===== src/rtl/tdma_tx_scheduler.sv =====
// TDMA transmit scheduler: slot timer, SOS/data arbitration, carrier sense with backoff and retry.
// Optional macro TX_GUARD_EN forbids starting a transmission in the last GUARD_CYCLES of the slot.
module tdma_tx_scheduler #(
  parameter int WORD_WIDTH     = 16,
  parameter int SLOT_CYCLES    = 64,
  parameter int NUM_SLOTS      = 16,
  parameter int BACKOFF_CYCLES = 4,
  parameter int MAX_RETRY      = 3,
  parameter int GUARD_CYCLES   = 8
) (
  input  logic                  clk,
  input  logic                  rst,
  input  logic [WORD_WIDTH-1:0] myTimeslot,
  input  logic                  req_data,
  input  logic                  req_sos,
  input  logic                  channel_clear,
  input  logic                  tx_done,
  output logic                  tx_start,
  output logic [2:0]            tx_type,
  output logic                  done_data,
  output logic                  done_sos,
  output logic                  drop,
  output logic                  busy,
  output logic [WORD_WIDTH-1:0] slot_idx,
  output logic                  slot_tick
);

  localparam int CW = (SLOT_CYCLES > 1) ? $clog2(SLOT_CYCLES) : 1;
  localparam int BW = (BACKOFF_CYCLES > 1) ? $clog2(BACKOFF_CYCLES) : 1;
  localparam int RW = $clog2(MAX_RETRY + 1);
  localparam logic [2:0] T_DATA = 3'b101;
  localparam logic [2:0] T_SOS  = 3'b110;
`ifdef TX_GUARD_EN
  localparam bit GUARD_ON = 1'b1;
`else
  localparam bit GUARD_ON = 1'b0;
`endif

  typedef enum logic [2:0] {IDLE, WAIT_SLOT, SENSE, BACKOFF, TX} state_t;

  state_t          state, nxt;
  logic [CW-1:0]   cyc_cnt;
  logic            run;
  logic            pend_data, pend_sos;
  logic            typ_sos, sos_nxt;
  logic [RW-1:0]   retry, retry_nxt;
  logic [BW-1:0]   boff, boff_nxt;
  logic            cyc_last, slot_last, guard_ok;

  assign cyc_last  = (cyc_cnt == CW'(SLOT_CYCLES - 1));
  assign slot_last = (slot_idx == WORD_WIDTH'(NUM_SLOTS - 1));
  assign guard_ok  = !GUARD_ON || (cyc_cnt <= CW'(SLOT_CYCLES - 1 - GUARD_CYCLES));

  // run holds the counter at 0 for the first post-reset cycle so that cycle carries the first tick.
  always_ff @(posedge clk) begin
    if (rst) begin
      cyc_cnt   <= '0;
      slot_idx  <= '0;
      slot_tick <= 1'b0;
      run       <= 1'b0;
    end else if (!run) begin
      run       <= 1'b1;
      slot_tick <= 1'b1;
    end else if (cyc_last) begin
      cyc_cnt   <= '0;
      slot_tick <= 1'b1;
      slot_idx  <= slot_last ? '0 : slot_idx + 1'b1;
    end else begin
      cyc_cnt   <= cyc_cnt + 1'b1;
      slot_tick <= 1'b0;
    end
  end

  always_ff @(posedge clk) begin
    if (rst) begin
      state     <= IDLE;
      typ_sos   <= 1'b0;
      retry     <= '0;
      boff      <= '0;
      pend_data <= 1'b0;
      pend_sos  <= 1'b0;
    end else begin
      state     <= nxt;
      typ_sos   <= sos_nxt;
      retry     <= retry_nxt;
      boff      <= boff_nxt;
      // A fresh request in the same cycle as the clear is kept rather than lost.
      pend_data <= req_data | (pend_data & ~(done_data | (drop & ~typ_sos)));
      pend_sos  <= req_sos  | (pend_sos  & ~(done_sos  | (drop &  typ_sos)));
    end
  end

  always_comb begin
    nxt       = state;
    sos_nxt   = typ_sos;
    retry_nxt = retry;
    boff_nxt  = boff;
    tx_start  = 1'b0;
    done_data = 1'b0;
    done_sos  = 1'b0;
    drop      = 1'b0;
    case (state)
      IDLE: begin
        if (pend_sos || pend_data) begin
          sos_nxt   = pend_sos;
          retry_nxt = '0;
          nxt       = WAIT_SLOT;
        end
      end
      WAIT_SLOT: begin
        if (slot_tick && (slot_idx == myTimeslot)) nxt = SENSE;
      end
      SENSE: begin
        if (channel_clear && guard_ok) begin
          tx_start = 1'b1;
          nxt      = TX;
        end else begin
          boff_nxt = BW'(BACKOFF_CYCLES - 1);
          nxt      = BACKOFF;
        end
      end
      BACKOFF: begin
        if (boff == '0) nxt = SENSE;
        else boff_nxt = boff - 1'b1;
      end
      TX: begin
        if (tx_done) begin
          done_sos  = typ_sos;
          done_data = !typ_sos;
          nxt       = IDLE;
        end
      end
      default: nxt = IDLE;
    endcase
    // Slot ran out without a start: count the attempt, give up after MAX_RETRY slots.
    if ((state == SENSE || state == BACKOFF) && cyc_last && !tx_start) begin
      retry_nxt = retry + 1'b1;
      if (retry == RW'(MAX_RETRY - 1)) begin
        drop = 1'b1;
        nxt  = IDLE;
      end else begin
        nxt  = WAIT_SLOT;
      end
    end
  end

  assign busy    = (state != IDLE);
  assign tx_type = (state == IDLE) ? 3'b000 : (typ_sos ? T_SOS : T_DATA);

endmodule


===== config.mk =====
export PLATFORM = ihp-sg13g2
export DESIGN_NAME = tdma_tx_scheduler
export DESIGN_NICKNAME = d
export VERILOG_FILES = /design/src/rtl/tdma_tx_scheduler.sv
export SDC_FILE = /design/constraint.sdc
export NUM_CORES = 1
export LEC_CHECK = 0
export BUFFER_PORTS_ARGS = -buffer_cell sg13g2_buf_2
export CELL_PAD_IN_SITES_DETAIL_PLACEMENT = 1
export CELL_PAD_IN_SITES_GLOBAL_PLACEMENT = 1
export CORE_ASPECT_RATIO = 1.2
export CORE_MARGIN = 25
export CORE_UTILIZATION = 43
export CTS_BUF_LIST = sg13g2_buf_8 sg13g2_buf_16
export DETAILED_ROUTE_END_ITERATION = 8
export PLACE_DENSITY = 0.85
export REMOVE_ABC_BUFFERS = 1
export SYNTH_ARGS = -nofsm -noshare
export SYNTH_HDL_FRONTEND = slang
export SYNTH_SLANG_ARGS = --single-unit

===== constraint.sdc =====
create_clock -name clk -period 1.72 [get_ports clk]
set_clock_uncertainty 0.15 [all_clocks]
set_input_delay 0.172 -clock clk [delete_from_list [all_inputs] [get_ports clk]]
set_output_delay 0.172 -clock clk [all_outputs]
set_load 0.01 [all_outputs]

# Yosys cells after proc, flatten, opt, wreduce, memory -nomap -nowiden
# Index checks and enable logic that the tools add are counted.
[totals] register_bits=34 inputBits=22 wordCells=86
[op_classes] n_bitwise=11 eq_ne=14 mux=29 n_reduce_logical=18 addsub=4
[op_table] cell="$mux 3" n=7
[op_table] cell="$add 16x1->16 const B" n=1
[op_table] cell="$eq 16x16->1" n=1
[op_table] cell="$eq 16x4->1 const B" n=1
[op_table] cell="$mux 16" n=1
[op_table] cell="$pmux 3 s5" n=1
[op_table] cell="$mux 1" n=12
[op_table] cell="$mux 2" n=6
[op_table] cell="$ne 3x3->1 const B" n=3
[op_table] cell="$add 6x1->6 const B" n=1
[op_table] cell="$eq 3x2->1 const B" n=2
[op_table] cell="$eq 6x6->1 const B" n=1
[op_table] cell="$mux 6" n=1
[op_table] cell="$reduce_and 2->1" n=3
[op_table] cell="$reduce_bool 2->1" n=3
[op_table] cell="$and 1x1->1" n=4
[op_table] cell="$ne 2x2->1 const B" n=2
[op_table] cell="$or 1x1->1" n=4
[op_table] cell="$pmux 2 s2" n=1
[op_table] cell="$reduce_and 4->1" n=1
[op_table] cell="$eq 3x1->1 const B" n=1
[op_table] cell="$eq 3x3->1 const B" n=1
[op_table] cell="$logic_and 1x1->1" n=3
[op_table] cell="$logic_not 3->1" n=1
[op_table] cell="10 further kinds" n=14

# Depth between registers and ports, before layout
# Gate-level depths: netlist of the first run.
[depth] word_depth=10 depth_mapped=6

# Worst setup path after synthesis of the first run
# Ideal clock, no wire load.
[synth_timing] path_type="register to register" startpoint="register cyc_cnt[2]" endpoint="register slot_idx[14]" setup_time_ns=0.126 path_slack_ns=0.398 arrival_ns=1.046 path_stages_with_launch=7 cell_sequence="dfrbpq_1 nand4_1 buf_4 nor4_2 nand4_1 or3_1 a21oi_1"
[synth_between] elab_chain_len=2
[synth_lines] element="from (decl)" line_no="42" rtl="logic [CW-1:0] cyc_cnt;"
[synth_lines] element="from (signal assigned)" line_no="69" rtl="cyc_cnt <= cyc_cnt + 1'b1;"
[synth_lines] element="$eq 6x6->1" line_no="50" rtl="assign cyc_last = (cyc_cnt == CW'(SLOT_CYCLES - 1));"
[synth_lines] element="$reduce_and 2->1 (no source line)"
[synth_lines] element="to (signal assigned)" line_no="67" rtl="slot_idx <= slot_last ? '0 : slot_idx + 1'b1;"
[synth_lines] element="to (decl)" line_no="24" rtl="output logic [WORD_WIDTH-1:0] slot_idx,"
# Every way passes these cells.
# A chain may end at the register's enable or synchronous reset.

# Worst setup path in the final report of the first run
[layout_timing] startpoint="register cyc_cnt[1]" endpoint="register slot_idx[7]"
# The elaborated chain is that of the path after synthesis.

==> results.md, run 1 <==
* RSZ-0062 raised after global routing: no
* Port Buffers at 46
* Post-Route WL at 8000 um
* Distinct cells, synth at 29
* Largest stage delay on the critical path at 0.22 ns
* WL/cell at 25.3 um
* Setup CP Type: reg -> reg
* DRC at 0
* #FFs+latches synth at 34
* Final setup violation count at 0
* Share of layout cells above drive strength 1 at 0.190
* Non-Filler Instances at around 320
* Die area at 19,600 um2
* Final net count at 334
* Global routing's busiest layer: Metal2
* Worst VDD drop at 2570 uV
* Largest delay share family, worst path: simple AND/OR/NAND/NOR gates
* CP required at 1.62 ns
* Final min period at 1.49 ns
* Mean Syn Cell Area at 16.2 um2
* Most frequent cells in the layout: 48 x buf_2, 34 x dfrbpq_1, 34 x tiehi, 31 x nor2_1, 29 x xor2_1
* RePlAce Congestion at ~0.52
* ANT nets after route at 0
* H-tree levels at 3
* Slowest CP cell: dfrbpq_1
* Core ar. at about 7700 um2
* Placed Cells at roughly 300
* Clock Latency Late Sink at 0.17 ns
* Post-synthesis sequential area ratio at 0.479
* DP Area at 4170 um2
* Setup Buffers After CTS at 0
* Post-synthesis cell area at 3480 um2
* N_diodes at 0
* Vias in the first global route at 1,827
* Initial antenna violation count at 0
* Area Overhead vs Synth at 27.2%
* Post-Synthesis Cells at 215
* DRC marker count from the first detailed-route iteration at 104
* Status: complete, no violations
* Synth Warn # at 1
* Final period utilization at 0.864
* Static leakage at 191 nW
* Max Buffers Root-to-Sink at 2
* DP Worst Slack at 0.198 ns
* Crit-path max FO at 5
* Tapcells at 0
* Clock buffer count from CTS at 9
* CTS tree: built
* Row count at 25
* Element type at the critical path end: flip-flop
* Metal2 usage at 0.159
* CTS Hold Bufs at 0
* Number of clock sinks at 34
* Max-fanout violation count at 0
* Metal3 Resource Use GR at 0.0832
* Cells resized by post-CTS repair at 0
* Relative slew slack at 0.921
* Setup TNS at 0 ns
* Pin count of the biggest net entering global routing at 9
* Vias per inst at ~5.3
* Die Width at 132 um
* Fill cell count at 555
* Total power at between 0.0015 and 0.002 W
* Sequential cell area at about 1700 um2
* Clock Pin Slew Worst Setup and Hold Paths at 0.03 ns
* I/O Pins at 47
* Fmax achieved at 673 MHz
* Worst hold path type: in -> reg
* Setup ws final at about 0.23 ns
* Critical path, cell by cell: nand4_1, buf_2, nor4_2, buf_1, nand4_1, xor2_1, nor2_1
* Final Max Tran Viols at 0
* WP data arrival at 1.38 ns
* Commonest non-fill, non-tap cell in the layout: buf_2
* Vias at 1,678
* Worst path bufs/invs at 2
* R2R Setup Slk at approximately 0.23 ns
* First-pass GRT wire length at 12,300 um
* Metal4 usage at 0.000473
* Starting Density at 0.451
* Gr ovfl total at 0
* Worst path most repeated cell: nand4_1
* Clock root cell: buf_8
* CP startpoint kind: flip-flop
* Fin. Hold Viols at 0
* DRT Pass-1 Iters at 4
* Gr usage total at 0.0584
* Max-cap viol count at 0
* Final Cell Area at 4430 um2
* Worst-margin pin slew at 0.197 ns
* Post-DP HPWL at 6330 um
* Die Height at approximately 150 um
* Power per cell area at 434 nW/um2
* Multi-input gate area at 1690 um2
-- logic make-up after synthesis --
group	after synthesis	share of synthesized area
DFF	34	0.479
and+or+nand+nor	98	0.257
other	1	0.00209
AOI/OAI and AO/OA	28	0.0777
xor gates and xnor gates	36	0.150
buffers and inverters	18	0.0344
-- area by class of cell --
class / instances / area share
multi-input combinational: 162 / 0.381
sequential: 34 / 0.376
timing repair buffer: 60 / 0.118
tie: 34 / 0.0557
clock buffer: 9 / 0.0480
inverter: 11 / 0.0135
clock inverter: 6 / 0.00738
-- report_power, final --
group | internal (W) | total, W | switching [W]
logic | 0.0000712 | 0.000165 | 0.0000935
registers | 0.00111 | 0.00113 | 0.0000221
clock network | 0.000394 | 0.000624 | 0.000230
-- layer usage --
layer | vias to the layer above | wire [um]
Metal5 | - | 0
Metal4 | 0 | 164
Metal2 | 729 | 4700
Metal3 | 21 | 3140
Metal1 | 928 | -
-- state kept, by name, summed over array words and instances (netlist names) --
| name | count |
|---|---|
| slot_tick | 1 |
| slot_idx | 16 |
| pend_data | 1 |
| state | 3 |
| boff | 2 |
| pend_sos | 1 |
| run | 1 |
| typ_sos | 1 |
| cyc_cnt | 6 |
| retry | 2 |
-- final timing paths --
check	from	to	depth (start not counted)
hold reg to reg	pend_sos$_SDFF_PP0_	pend_sos$_SDFF_PP0_	2
setup / recovery	cyc_cnt[1]$_SDFFE_PP0P_	slot_idx[7]$_SDFFE_PP0P_	7
setup reg to reg	cyc_cnt[1]$_SDFFE_PP0P_	slot_idx[7]$_SDFFE_PP0P_	7
hold / removal	rst	slot_idx[8]$_SDFFE_PP0P_	2
-- cell usage after synthesis --
cell	count	share of area
dfrbpq_1	34	0.48
buf_1	5	0.010
nor2b_1	7	0.018
xor2_1	29	0.12
inv_1	11	0.017
nand3b_1	2	0.0073
a22oi_1	3	0.0094
nand2b_2	1	0.0042
nor4_2	1	0.0063
or2_2	1	0.0031
or2_1	2	0.0052
a21oi_1	12	0.031
nand2b_1	1	0.0026
a221oi_1	2	0.0083
and2_1	6	0.016
o21ai_1	11	0.029
or3_1	1	0.0036
nand4_1	7	0.022
nor4_1	7	0.022
and3_1	1	0.0036
nor2_1	31	0.065
buf_2	1	0.0026
buf_4	1	0.0042
nor3_1	8	0.021
xnor2_1	7	0.029
tiehi	1	0.0021
and4_1	3	0.013
nand3_1	11	0.029
nand2_1	8	0.017
-- metrics by stage --
step	hold slack [ns]	util
finish	0.0112	0.574
global route	0.0150	0.574
CTS	0.00707	0.572
detailed placement	0.167	0.540
global placement	0.149	0.540
floorplan	0.0747	-
(Power assumes the default switching activity.)
==> run 2: changes to the inputs <==
--- a/config.mk
+++ b/config.mk
@@ -13,7 +13,8 @@
 export CORE_UTILIZATION = 43
 export CTS_BUF_LIST = sg13g2_buf_8 sg13g2_buf_16
 export DETAILED_ROUTE_END_ITERATION = 8
-export PLACE_DENSITY = 0.85
+export HOLD_SLACK_MARGIN = 0.05
+export PLACE_DENSITY = 0.84
 export REMOVE_ABC_BUFFERS = 1
 export SYNTH_ARGS = -nofsm -noshare
 export SYNTH_HDL_FRONTEND = slang
==> constraint.sdc (replaced) <==
create_clock -name clk -period 1.5 [get_ports clk]
set_clock_uncertainty 0.15 [all_clocks]
set_input_delay 0.15 -clock clk [delete_from_list [all_inputs] [get_ports clk]]
set_output_delay 0.15 -clock clk [all_outputs]
set_load 0.01 [all_outputs]
==> results.md, run 2 (synthesis results as in run 1) <==
* Die Width at 132 um (unchanged)
* Biggest regs: slot_idx (16), cyc_cnt (6), state (3)
* CP startpoint kind: flip-flop
* Post-Route WL at 7950 um (-0.69%)
* Largest stage delay on the critical path at 0.25 ns (+0.03 ns)
* Worst path bufs/invs at 1 (-1)
* Share of layout cells above drive strength 1 at 0.189 (-0.000432)
* Commonest non-fill, non-tap cell in the layout: buf_2
* Post-DP HPWL at 6200 um (-2.1%)
* Worst reg2reg path depth at 6 (-1)
* Tapcells at 0 (unchanged)
* Hold path startpoint: channel_clear
* DRC marker count from the first detailed-route iteration at 87 (-16%)
* Power per cell area at 489 nW/um2 (+13%)
* CTS tree: built
* Starting Density at 0.451 (unchanged)
* Clock root cell: buf_8
* Critical path, cell by cell: and4_1, and2_1, nand4_1, buf_1, o21ai_1, a21oi_1
* R2R Setup Slk at 0.11 ns (-0.12 ns)
* Pin count of the biggest net entering global routing at 9 (unchanged)
* Gr usage total at 0.0575 (-0.000923)
* Fin. Hold Viols at 0 (unchanged)
* ANT nets after route at 0 (unchanged)
* Port Buffers at 46 (unchanged)
* Final Cell Area at 4510 um2 (+1.8%)
* Element type at the critical path end: flip-flop
* Vias in the first global route at 1,825 (-0.11%)
* Slowest CP cell: dfrbpq_1
* WL/cell at 24.7 um (-2.5%)
* First-pass GRT wire length at 12,300 um (unchanged)
* Critical path depth at 6 (-1)
* RePlAce Congestion at 0.513 (-2.0%)
* Vias per inst at 5.51 (+3.8%)
* Final min period at 1.39 ns (-0.0956 ns)
* Static leakage at 190 nW (-0.58%)
* Setup TNS at 0 ns (unchanged)
* Register bank with the most flops: slot_idx
* Clock buffer count from CTS at 9 (unchanged)
* Relative slew slack at 0.920 (-0.00172)
* I/O Pins at 47 (unchanged)
* Final setup violation count at 0 (unchanged)
* Max reg flops at 16 (unchanged)
* RSZ-0062 raised after global routing: no
* Status: complete, no violations
* Setup ws final at 0.109 ns (-0.124 ns)
* Setup CP Type: reg -> reg
* Final net count at 340 (+1.8%)
* Crit-path max FO at 6 (+1)
* Die area at 19,600 um2 (unchanged)
* Clock Pin Slew Worst Setup and Hold Paths at 0.03 ns (about the same)
* Max-cap viol count at 0 (unchanged)
* Final Max Tran Viols at 0 (unchanged)
* DRT Pass-1 Iters at 4 (unchanged)
* Worst-margin pin slew at 0.201 ns (+0.00431 ns)
* Max Buffers Root-to-Sink at 2 (unchanged)
* Row count at 25 (unchanged)
* Layout Utilization at 0.585 (+0.0106)
* Worst hold path type: in -> reg
* WP data arrival at 1.29 ns (-0.09 ns)
* Clock Latency Late Sink at 0.17 ns (about the same)
* Core ar. at 7710 um2 (unchanged)
* Die Height at 149 um (unchanged)
* Cells on Worst Hold Path at 3 (+1)
* Largest delay share family, worst path: simple AND/OR/NAND/NOR gates
* Hold Path End: state[2]$_SDFFE_PP0P_
* Most frequent cells in the layout: 48 x buf_2, 34 x dfrbpq_1, 34 x tiehi, 31 x nor2_1, 29 x xor2_1
* DP Worst Slack at 0.0877 ns (-0.111 ns)
* Worst VDD drop at 4500 uV (+75%)
* N_diodes at 0 (unchanged)
* Initial antenna violation count at 0 (unchanged)
* R2r endpoint: slot_idx[14]$_SDFFE_PP0P_
* DP Area at 4190 um2 (+0.48%)
* Vias at 1,775 (+5.8%)
* Max-fanout violation count at 0 (unchanged)
* DRC at 0 (unchanged)
* Final period utilization at 0.927 (+0.0630)
* Fmax achieved at 719 MHz (+6.9%)
* Worst reg2reg startpoint: slot_idx[6]$_SDFFE_PP0P_
* Area Overhead vs Synth at 29.6%
* CP required at 1.40 ns (-0.22 ns)
* Number of clock sinks at 34 (unchanged)
* Gr ovfl total at 0 (unchanged)
* H-tree levels at 3 (unchanged)
-- run 2: repair_timing --
item,in CTS,in global routing
hold endpoints to repair,5,0
setup endpoints to repair,0,8
hold buffers,3,0
setup buffers,0,2
gates resized for setup,0,3
-- run 2: power by group --
group	internal, W	switching (W)
registers	0.00127	0.0000238
clock network	0.000452	0.000263
logic	0.0000856	0.000109
-- run 2: worst register-to-register path: stages (launching register included) --
cell and delay (ns):
dfrbpq_1 0.25, and4_1 0.24, and2_1 0.16, nand4_1 0.19
buf_1 0.13, o21ai_1 0.09, a21oi_1 0.07
-- run 2: routing by layer --
| metal | share of wire | wire [um] | GRT usage |
|---|---|---|---|
| Metal5 | 0 | 0 | 0 |
| Metal4 | 0.018 | 141 | 0 |
| Metal3 | 0.40 | 3170 | 0.0807 |
| Metal2 | 0.58 | 4640 | 0.159 |
-- run 2: stage by stage --
stage	cells	total power, W	hold slack, ns
global placement	302	0.00149	0.160
finish	322	0.00221	0.0730
floorplan	241	0.00141	0.0527
detailed placement	302	0.00149	0.159
global route	322	0.00229	0.0892
CTS	320	0.00222	0.0675
-- run 2: how the worst max path moves through the flow --
stage,start,to
2_1_floorplan,cyc_cnt[2]$_SDFFE_PP0P_,slot_idx[14]$_SDFFE_PP0P_
3_3_place_gp,cyc_cnt[1]$_SDFFE_PP0P_,pend_sos$_SDFF_PP0_
3_5_place_dp,cyc_cnt[1]$_SDFFE_PP0P_,slot_idx[7]$_SDFFE_PP0P_
4_1_cts,cyc_cnt[1]$_SDFFE_PP0P_,drop
5_1_grt,slot_idx[7]$_SDFFE_PP0P_,slot_idx[11]$_SDFFE_PP0P_
6_report,slot_idx[6]$_SDFFE_PP0P_,slot_idx[14]$_SDFFE_PP0P_
-- run 2: final cells by class --
class | instances | area [um2]
multi-input cells | 162 | 1700
clock buffers | 9 | 212
fillers | 533 | 3200
tie cells | 34 | 247
clock inverters | 6 | 32.7
repair buffers | 66 | 593
flip-flops and latches | 34 | 1670
inverters | 11 | 59.9
